==> src/rtl/dataflow_ctrl.sv <==
// dataflow_ctrl: sequencer for the dataflow lane array.
//   Accepts a (mode, tile count) command, programs dataflow mode, meters one
//   tile per cycle from the tile loader into dataflow (gated by output-buffer
//   credits), and tracks tiles through the fixed dataflow latency so each
//   output tile is flagged to the consumer.
// Ports:
//   clk, reset (async, active-low)
//   cmd_valid/cmd_ready/cmd_mode/cmd_tiles : command handshake (IDLE only)
//   src_valid/src_ready                    : tile issue handshake
//   df_mode                                : drives dataflow.mode
//   out_valid/out_last                     : output tile qualifiers
//   credit_ret                             : one output-buffer slot freed
//   busy/done/credit_err                   : status
// Optional: define DATAFLOW_CTRL_PERF_EN to add stall_cnt/busy_cnt counters.
module dataflow_ctrl #(
  parameter int LAT       = 2,
  parameter int MAX_TILES = 512,
  parameter int CREDITS   = 4,
  parameter int TW        = $clog2(MAX_TILES+1),
  parameter int CW        = $clog2(CREDITS+1)
) (
  input  logic          clk,
  input  logic          reset,
  input  logic          cmd_valid,
  output logic          cmd_ready,
  input  logic          cmd_mode,
  input  logic [TW-1:0] cmd_tiles,
  input  logic          src_valid,
  output logic          src_ready,
  output logic          df_mode,
  output logic          out_valid,
  output logic          out_last,
  input  logic          credit_ret,
  output logic          busy,
  output logic          done,
  output logic          credit_err
`ifdef DATAFLOW_CTRL_PERF_EN
  ,
  output logic [31:0]   stall_cnt,
  output logic [31:0]   busy_cnt
`endif
);

  typedef enum logic [2:0] {S_IDLE, S_SETUP, S_RUN, S_DRAIN, S_DONE} state_e;

  state_e          state_q, state_d;
  logic            mode_q, mode_d;
  logic [TW-1:0]   tiles_q, tiles_d;
  logic [TW-1:0]   issued_q, issued_d;
  logic [CW-1:0]   credits_q, credits_d;
  logic            df_mode_q, df_mode_d;
  logic            done_q, done_d;
  logic            err_q, err_d;
  logic [LAT-1:0]  vld_q, vld_d;
  logic [LAT-1:0]  lst_q, lst_d;

  logic            accept, issue, last_issue;
  logic [TW-1:0]   tiles_clamp;

  // Handshake outputs come from registered state only; cmd_ready is also
  // forced low while reset is held.
  assign cmd_ready  = reset && (state_q == S_IDLE);
  assign src_ready  = (state_q == S_RUN) && (credits_q != '0) && (issued_q < tiles_q);
  assign accept     = cmd_valid && cmd_ready;
  assign issue      = src_valid && src_ready;
  assign last_issue = issue && (issued_q == tiles_q - TW'(1));
  assign tiles_clamp = (cmd_tiles > TW'(MAX_TILES)) ? TW'(MAX_TILES) : cmd_tiles;

  assign df_mode    = df_mode_q;
  assign out_valid  = vld_q[LAT-1];
  assign out_last   = lst_q[LAT-1];
  assign busy       = (state_q != S_IDLE);
  assign done       = done_q;
  assign credit_err = err_q;

  always_comb begin
    state_d   = state_q;
    mode_d    = mode_q;
    tiles_d   = tiles_q;
    issued_d  = issued_q;
    credits_d = credits_q;
    df_mode_d = df_mode_q;
    err_d     = err_q;
    done_d    = (state_q == S_DONE);

    // Latency pipe: stage 0 takes this cycle's issue; the last stage is the
    // registered output pair.
    vld_d = '0;
    lst_d = '0;
    vld_d[0] = issue;
    lst_d[0] = last_issue;
    for (int i = 1; i < LAT; i++) begin
      vld_d[i] = vld_q[i-1];
      lst_d[i] = lst_q[i-1];
    end

    case (state_q)
      S_IDLE: if (accept) begin
        mode_d  = cmd_mode;
        tiles_d = tiles_clamp;
        if (tiles_clamp == '0) state_d = S_DONE;
        else begin
          // Mode goes out on entry to SETUP so it is already stable during
          // SETUP, a full cycle before the first src_ready.
          df_mode_d = cmd_mode;
          state_d   = S_SETUP;
        end
      end
      S_SETUP: begin
        df_mode_d = mode_q;
        issued_d  = '0;
        state_d   = S_RUN;
      end
      S_RUN: if (issue) begin
        issued_d = issued_q + TW'(1);
        if (last_issue) state_d = S_DRAIN;
      end
      S_DRAIN: if (vld_q == '0) state_d = S_DONE;
      S_DONE:  state_d = S_IDLE;
      default: state_d = S_IDLE;
    endcase

    // Simultaneous issue and return cancel out; a return at full credit is
    // dropped and flagged.
    case ({issue, credit_ret})
      2'b10: credits_d = credits_q - CW'(1);
      2'b01: begin
        if (credits_q == CW'(CREDITS)) err_d = 1'b1;
        else                           credits_d = credits_q + CW'(1);
      end
      default: ;
    endcase
  end

  always_ff @(posedge clk or negedge reset) begin
    if (!reset) begin
      state_q   <= S_IDLE;
      mode_q    <= 1'b0;
      tiles_q   <= '0;
      issued_q  <= '0;
      credits_q <= CW'(CREDITS);
      df_mode_q <= 1'b0;
      done_q    <= 1'b0;
      err_q     <= 1'b0;
      vld_q     <= '0;
      lst_q     <= '0;
    end else begin
      state_q   <= state_d;
      mode_q    <= mode_d;
      tiles_q   <= tiles_d;
      issued_q  <= issued_d;
      credits_q <= credits_d;
      df_mode_q <= df_mode_d;
      done_q    <= done_d;
      err_q     <= err_d;
      vld_q     <= vld_d;
      lst_q     <= lst_d;
    end
  end

`ifdef DATAFLOW_CTRL_PERF_EN
  logic [31:0] stall_cnt_q, stall_cnt_d;
  logic [31:0] busy_cnt_q, busy_cnt_d;

  assign stall_cnt = stall_cnt_q;
  assign busy_cnt  = busy_cnt_q;

  always_comb begin
    stall_cnt_d = stall_cnt_q;
    busy_cnt_d  = busy_cnt_q;
    if (accept) begin
      stall_cnt_d = '0;
      busy_cnt_d  = '0;
    end else begin
      if ((state_q == S_RUN) && src_valid && (credits_q == '0) && (stall_cnt_q != '1))
        stall_cnt_d = stall_cnt_q + 32'd1;
      if (busy && (busy_cnt_q != '1))
        busy_cnt_d = busy_cnt_q + 32'd1;
    end
  end

  always_ff @(posedge clk or negedge reset) begin
    if (!reset) begin
      stall_cnt_q <= '0;
      busy_cnt_q  <= '0;
    end else begin
      stall_cnt_q <= stall_cnt_d;
      busy_cnt_q  <= busy_cnt_d;
    end
  end
`endif

endmodule

==> config.mk <==
export PLATFORM = ihp-sg13g2
export DESIGN_NAME = dataflow_ctrl
export DESIGN_NICKNAME = d
export VERILOG_FILES = /design/src/rtl/dataflow_ctrl.sv
export SDC_FILE = /design/constraint.sdc
export NUM_CORES = 1
export LEC_CHECK = 0
export ABC_CLOCK_PERIOD_IN_PS = 2000
export BUFFER_PORTS_ARGS = -buffer_cell sg13g2_buf_2
export CORE_ASPECT_RATIO = 1.2
export CORE_MARGIN = 22
export CORE_UTILIZATION = 56
export CTS_CLUSTER_DIAMETER = 50
export DETAILED_ROUTE_END_ITERATION = 7
export PLACE_DENSITY_LB_ADDON = 0.08
export SYNTH_ARGS = -nofsm -noshare
export SYNTH_HDL_FRONTEND = slang
export SYNTH_SLANG_ARGS = --single-unit
==> constraint.sdc <==
create_clock -name clk -period 2 [get_ports clk]
set_input_delay 0.2 -clock clk [delete_from_list [all_inputs] [get_ports clk]]
set_output_delay 0.2 -clock clk [all_outputs]
set_load 0.05 [all_outputs]
# Yosys cells after proc, flatten, opt, wreduce, memory -nomap -nowiden
# Index checks and enable logic that the tools add are counted.
word_totals:
  latch_bits: 0
  ram_bits: 0
  n_memories: 0
  input_bits: 16
  mem_bits_ro: 0
  register_bits: 34
classes:
  mux: 14
  div: 0
  n_eq_ne: 14
  n_lt_le_gt_ge: 2
  bitwise_logic: 0
  shift: 0
  mul: 0
  n_reduce_logical: 20
  n_addsub: 4
ops:
  columns: ["op", "n"]
  rows:
  - ["$mux W10", 2]
  - ["$pmux W10 S2", 1]
  - ["$mux W3", 6]
  - ["$ne A2 B2 Y1 const B", 6]
  - ["$pmux W3 S4", 1]
  - ["$add A10 B1 Y10 const B", 1]
  - ["$eq A10 B10 Y1", 1]
  - ["$gt A10 B10 Y1 const B", 1]
  - ["$logic_not A10 Y1", 1]
  - ["$lt A10 B10 Y1", 1]
  - ["$sub A10 B1 Y10 const B", 1]
  - ["$reduce_and A2 Y1", 4]
  - ["$eq A3 B2 Y1 const B", 2]
  - ["$eq A3 B3 Y1 const B", 2]
  - ["$logic_and A1 B1 Y1", 6]
  - ["$pmux W3 S2", 1]
  - ["$reduce_bool A2 Y1", 3]
  - ["$reduce_bool A3 Y1", 2]
  - ["$reduce_and A4 Y1", 1]
  - ["$add A3 B1 Y3 const B", 1]
  - ["$eq A3 B1 Y1 const B", 1]
  - ["$logic_not A3 Y1", 1]
  - ["$reduce_and A3 Y1", 1]
  - ["$sub A3 B1 Y3 const B", 1]
  - ["other kinds (5)", 6]

# Depth between registers and ports, before layout
# Gate-level depths: netlist of the first run.
logic_depth:
  ltp_word: 8
  depth_mapped: 10
  ltp_nobuf: 8

# Least setup slack after synthesis of the first run
# Ideal clock, no wire load.
synth_path:
  kind: "reg-to-reg"
  start: "register state_q[1]"
  end: "register issued_q[7]"
  setup_slack_ps: 580
  setup_time_ps: 119
  path_stages_with_launch: 9
  t_arrival_ps: 1301
  cell_sequence: "dfrbpq_1 > nor2b_2 > and3_1 > nand4_1 > or2_1 > buf_8 > inv_8 > mux2_1 > a21o_1"
synth_via:
  elab_chain_len: 6
synth_rtl:
  columns: ["item", "line", "rtl"]
  rows:
  - ["start, declared", "46", "state_e state_q, state_d;"]
  - ["start signal, assigned", "148", "state_q <= state_d;"]
  - ["$eq A3 B2 Y1", "63", "assign src_ready = (state_q == S_RUN) && (credits_q != '0) && (issued_q < tiles_q);"]
  - ["$logic_and A1 B1 Y1 (2 in series)", "63", null]
  - ["$logic_and A1 B1 Y1", "65", "assign issue = src_valid && src_ready;"]
  - ["named net issue", "57", "logic accept, issue, last_issue;"]
  - ["$ne A2 B2 Y1 (no source line)", null, null]
  - ["$reduce_and A2 Y1 (no source line)", null, null]
  - ["end signal, assigned", "151", "issued_q <= issued_d;"]
  - ["end, declared", "49", "logic [TW-1:0] issued_q, issued_d;"]
# The timed path passes the listed nets, and every way through them passes these cells.
# A chain may end at the register's enable or synchronous reset.

# Worst setup path after layout of the first run
layout_path:
  start: "register issued_q[7]"
  end: "register issued_q[5]"
layout_via:
  elab_chain_len: 5
layout_rtl:
  columns: ["item", "line"]
  rows:
  - ["$lt A10 B10 Y1", "63"]
  - ["$logic_and A1 B1 Y1", "63"]
  - ["$logic_and A1 B1 Y1", "65"]
  - ["$ne A2 B2 Y1 (no source line)", null]
  - ["$reduce_and A2 Y1 (no source line)", null]
# No other way between the ends.

==> results of run 1 <==
critical path: cells and delay by family, from the launching register on:
family          cells  cell delay [ps]
flops               1              250
simple gates        5              760
buf+inv             1              190
compound gates      1              160
xor+xnor            1              190
through the flow:
| step | setup WS [ps] | util, % | hold slack [ps] |
|---|---|---|---|
| after floorplan | 580 | - | 184 |
| after detailed placement | 363 | 61.4 | 191 |
| after global routing | 168 | 63.9 | 132 |
| after global placement | 425 | 61.4 | 185 |
| final | 341 | 63.9 | 154 |
| after CTS | 344 | 63.9 | 148 |
synth_stat cells, types with 3 or more instances:
library cell  count  area share (%)
nand3_1          12             2.8
or2_1             3            0.71
and3_1            8             2.6
nand2b_1         22             5.2
nor4_1            9             2.6
a22oi_1           7             2.0
o21ai_1          23             5.4
nand4_1           4             1.1
mux2_1            6             2.8
nor3_1           11             2.6
nand2_1          23             4.3
or3_1             3            0.99
xnor2_1           6             2.3
nand3b_1          4             1.3
dfrbpq_1         34              43
nor2_1           21             4.0
inv_1            12             1.7
a21oi_1           9             2.1
nor2b_1           7             1.7
buf_1             4            0.76
and2_1            6             1.4
a21o_1            3            0.99
power groups by stage:
stage               sequential (W)  combinational, W  clock (W)
floorplan                  0.00148           0.00101          0
global placement           0.00151           0.00121          0
detailed placement         0.00152           0.00123          0
CTS                        0.00151           0.00123   0.000345
global route               0.00154           0.00135   0.000374
finish                     0.00150           0.00123   0.000336
layout by cell type (no fill, tap or decap), drive strengths merged, types with 6 or more instances in the layout:
cell type	count
o21ai	23
nand3	12
and2	6
nor2	21
inv	19
mux2	6
buf	47
nand2b	23
a21oi	10
and3	8
nand2	23
nor2b	8
dfrbpq	34
xnor2	6
nor4	10
a22oi	7
nor3	12
registers in the layout, indices dropped and copies added, names as in the netlist:
| name | count |
|---|---|
| tiles_q | 10 |
| state_q | 3 |
| issued_q | 10 |
| mode_q | 1 |
| vld_q | 2 |
| credit_err | 1 |
| credits_q | 3 |
| df_mode | 1 |
| done | 1 |
| lst_q | 2 |
metal layers:
layer,vias to the layer above,global-route usage (%),wire length [µm]
Metal5,-,0,0
Metal4,0,0,342
Metal3,55,8.42,2710
Metal2,793,17.2,3800
Metal1,992,-,-
cells by family (layout without fill, tap and decap cells):
logic type,after synthesis,after routing,share of synthesized area [%]
AND/OR/NAND/NOR,139,139,33.7
multiplexers,6,6,2.84
AO/OA/AOI/OAI,45,45,11.7
flip-flops,34,34,43.4
buffers and inverters,22,66,5.72
XOR/XNOR,7,7,2.65
final cells by class:
| class | count | area, µm² | area share [%] |
|---|---|---|---|
| Timing Repair Buffer | 38 | 318 | 7.59 |
| Clock buffer | 9 | 131 | 3.12 |
| Clock inverter | 6 | 32.7 | 0.781 |
| Multi-Input combinational cell | 197 | 1950 | 46.7 |
| Inverter | 13 | 83.5 | 1.99 |
| Sequential cell | 34 | 1670 | 39.8 |
final timing paths:
kind                            cells past startpoint          end    startpoint
worst min-delay path                                3   tiles_q[2]  cmd_tiles[2]
min in group asynchronous                           1   state_q[0]         reset
worst max register to register                      8  issued_q[5]   issued_q[7]
worst max-delay path                                8  issued_q[5]   issued_q[7]
worst min register to register                      0     lst_q[1]      lst_q[0]
max in group asynchronous                           3   tiles_q[9]         reset
==> impl_metrics.toml, run 1 <==
[floorplan]
start_util_pct = 58.6
core_mm2 = 0.00655
die_area_mm2 = 0.0161
die_h_um = 135
die_w_um = 120
fp-row-count = 23
pin_count = 24
tapCellCount = 0

[power_and_ir_drop]
seqPwrFrac_pct = 49.0
intPower_w = 0.00201
power_leakage_nw = 167
power_density_mw_per_mm2 = 734
peakVddDrop_uv = 7190
clkPwrFrac_pct = 10.9
power_w = 0.00307
switching_share_pct = 34.5
pwr-share-comb_pct = 40.0
power_switching_w = 0.00106

[finish]
drive_above_1_share_pct = 13.1
diodes = 0
fill_cells = 355
stdcell_count = 297
fin_nets = 309
syn_to_final_growth_pct = 8.98
design_area_mm2 = 0.00418

[detailed_routing]
vias_per_cell = 6.20
wl_um = 6850
dr.first_iter.drc_count = 123
dr.pass1.iters = 4
ant_nets = 0
drc = 0
wl_per_cell_um = 23.1
vias = 1840

[sta]
tightest_slew_ps = 256
rsz0062_at_grt = "false"
fin_tns_setup_ps = 0
slew_viol_final = 0
slew_headroom_pct = 89.8
setup_viol = 0
finClkSkew_ps = 6.55
max_freq_ghz = 0.603
period_minus_slack_ps = 1660
timing.final.hold_violations = 0
drv_fanout = 0
fin_crit_sh_pct = 82.9

[setup_path]
rrSetupSlack_ps = 340
cp-end-kind = "flip-flop"
crit_slowest_cell = "or2_1"
start_kind = "flip-flop"
cp_cell_sequence = "xnor2_1 -> nand4_1 -> nand3b_1 -> a21oi_2 -> or2_1 -> buf_1 -> and3_1 -> or3_1"
critical_path_required_ps = 2110
arrival_ps = 1770
path_max_fanout = 8
criticalPathCategory = "flip-flop to flip-flop"
max_stage_delay_ps = 260

[logic_synthesis]
yosysSeqAreaShare_pct = 43.4
syn-mean-instance-area_um2 = 15.2
synthesis.area_mm2 = 0.00384
netlist_instances = 253
ys_warn_count = 1
synth-seq-cells = 34
synth_flop_cell = "dfrbpq_1"
post_synth_num_cell_types = 36
syn_nets = 269

[clock_network]
h-tree-depth = 3
cts_setup_buffers = 0
clkTransAtPathRegs_ps = 40
post_cts_resized = 0
numCtsBuffers = 9
cts_tree = "done"
cts_hold_buffers = 0
cts-root-buf = "buf_4"
cts_sinks = 34
cts_buffer_depth = 2
insertion_delay_ps = 230

[global_routing]
antenna_found_initial = 0
grt.total_usage_pct = 6.12
grt_pass1_vias = 1694
grt_start_max_net_pins = 9
overflow = 0
grt_pass1_wl_um = 10700

[place]
post_dp_cell_area_mm2 = 0.00402
place_inst = 282
dpl.hpwl_um = 5410
place_congestion = 0.489
port_buffers = 23

[job]
cap_violations = 0

[min_path]
hp-class = "input pin to flip-flop"

[status]
outcome = "finished clean"
Power figures use the tool's default switching activity.
==> run 2, diff against run 1 <==
--- a/config.mk
+++ b/config.mk
@@ -5,11 +5,11 @@
 export SDC_FILE = /design/constraint.sdc
 export NUM_CORES = 1
 export LEC_CHECK = 0
-export ABC_CLOCK_PERIOD_IN_PS = 2000
+export ABC_CLOCK_PERIOD_IN_PS = 1400
 export BUFFER_PORTS_ARGS = -buffer_cell sg13g2_buf_2
 export CORE_ASPECT_RATIO = 1.2
 export CORE_MARGIN = 22
-export CORE_UTILIZATION = 56
+export CORE_UTILIZATION = 53
 export CTS_CLUSTER_DIAMETER = 50
 export DETAILED_ROUTE_END_ITERATION = 7
 export PLACE_DENSITY_LB_ADDON = 0.08
==> constraint.sdc (replaced) <==
create_clock -name clk -period 1.4 [get_ports clk]
set_input_delay 0.14 -clock clk [delete_from_list [all_inputs] [get_ports clk]]
set_output_delay 0.14 -clock clk [all_outputs]
set_load 0.05 [all_outputs]
==> impl_metrics.toml, run 2 (synthesized netlist as in run 1, its figures left out) <==
[finish]
design_area_mm2 = 0.00454
fin_nets = 344
fill_cells = 390
drive_above_1_share_pct = 17.5
final_cell_mix = "buf_1, dfrbpq_1, buf_2, o21ai_1, nand2_1"
syn_to_final_growth_pct = 18.2
diodes = 0
layout_commonest_cell = "buf_1"
top_regs = "issued_q: 10 flops, tiles_q: 10 flops"

[floorplan]
tapCellCount = 0
pin_count = 24
core_mm2 = 0.00701
die_area_mm2 = 0.0167
fp-row-count = 24
die_w_um = 122
die_h_um = 137
start_util_pct = 54.8

[clock_network]
cts_tree = "done"
numCtsBuffers = 9
clkTransAtPathRegs_ps = 40
insertion_delay_ps = 230
h-tree-depth = 3
cts_buffer_depth = 2
cts-root-buf = "buf_4"
cts_sinks = 34

[sta]
setup_ws_ps = 64.9
period_minus_slack_ps = 1340
slew_headroom_pct = 88.0
finClkSkew_ps = 5.19
fin_tns_setup_ps = 0
fin_crit_sh_pct = 95.4
timing.final.hold_violations = 0
setup_viol = 0
max_freq_ghz = 0.749
tightest_slew_ps = 301
slew_viol_final = 0
rsz0062_at_grt = "true"
drv_fanout = 0

[job]
cap_violations = 0

[setup_path]
crit_path_end = "issued_q[7]"
critical_path_required_ps = 1520
cp-end-kind = "flip-flop"
rrSetupSlack_ps = 60
crit_start = "tiles_q[0]"
max_stage_delay_ps = 190
r2r_cells = 9
critPathMostFrequentCell = "a221oi_1"
arrival_ps = 1450
regToRegStartpoint = "tiles_q[0]"
start_kind = "flip-flop"
criticalPathCategory = "flip-flop to flip-flop"
crit_slowest_cell = "dfrbpq_2"
cp_cell_sequence = "nor2b_2 -> a221oi_1 -> a221oi_1 -> a21oi_2 -> or2_1 -> buf_8 -> inv_8 -> mux2_1 -> a21o_1"
path_max_fanout = 8
r2r-end = "issued_q[7]"

[place]
pre_cts_slack_ps = 16.4
dpl.hpwl_um = 5750
place_congestion = 0.496
post_dp_cell_area_mm2 = 0.00425
port_buffers = 23

[detailed_routing]
vias_per_cell = 5.94
ant_nets = 0
vias = 1971
wl_per_cell_um = 21.8
wl_um = 7250
dr.pass1.iters = 4
drc = 0
dr.first_iter.drc_count = 145

[global_routing]
overflow = 0
grt_pass1_wl_um = 11800
grt.total_usage_pct = 6.48
metal3_usage_pct = 9.56
metal2_usage_pct = 17.1
antenna_found_initial = 0
grt.busiest_layer = "Metal2"
grt_start_max_net_pins = 9
grt_pass1_vias = 1946
metal4_usage_pct = 0

[min_path]
hold_start = "cmd_tiles[4]"
hp-class = "input pin to flip-flop"

[power_and_ir_drop]
power_density_mw_per_mm2 = 1040
power_leakage_nw = 175
peakVddDrop_uv = 8860

[status]
outcome = "finished clean"
[run 2: cell type report]
cell class | count | area [µm²] | area share (%)
clock inverter | 6 | 32.7 | 0.719
timing repair buffer | 73 | 619 | 13.6
sequential | 34 | 1670 | 36.9
inverter | 13 | 83.5 | 1.84
clock buffer | 9 | 131 | 2.88
multi-input combinational | 197 | 2000 | 44.0
[run 2: how the worst min path moves through the flow]
stage,endpoint,slack [ps],depth (start not counted)
after floorplan,lst_q[1],180,0
after global placement,lst_q[1],180,0
after detailed placement,lst_q[1],190,0
after CTS,tiles_q[4],80,3
after global routing,tiles_q[8],70,3
final,tiles_q[4],90,3
[run 2: where the power goes]
group          internal [W]  total, W  switching [W]
clock network      0.000248  0.000477       0.000230
logic              0.000987   0.00214        0.00116
registers           0.00186   0.00208       0.000222
total               0.00309   0.00470        0.00161
[run 2: critical path, delay by kind of cell (launching register included)]
| family | cells | cell delay, ps |
|---|---|---|
| buf+inv | 2 | 130 |
| simple gates | 2 | 260 |
| flops | 1 | 190 |
| mux | 1 | 150 |
| compound gates | 4 | 490 |
[run 2: timing repair]
action / CTS / global route
hold buffers: 0 / 0
setup endpoints to repair: 2 / 15
pin swaps: 3 / 12
setup buffers: 2 / 4
gates resized for setup: 3 / 15
[run 2: metal layers]
| metal | part of all wire [%] | routed length, µm |
|---|---|---|
| Metal2 | 57 | 4150 |
| Metal3 | 40 | 2910 |
| Metal4 | 2.4 | 175 |
| Metal5 | 0 | 0 |
[run 2: metrics by stage]
stage               hold slack [ps]  instances  utilization [%]  total power (W)
floorplan                       184        253                -          0.00356
global placement                184        311             60.7          0.00406
detailed placement              192        311             60.7          0.00408
CTS                            76.5        328             63.5          0.00463
global route                   68.6        332             64.8          0.00503
finish                         90.4        332             64.8          0.00470
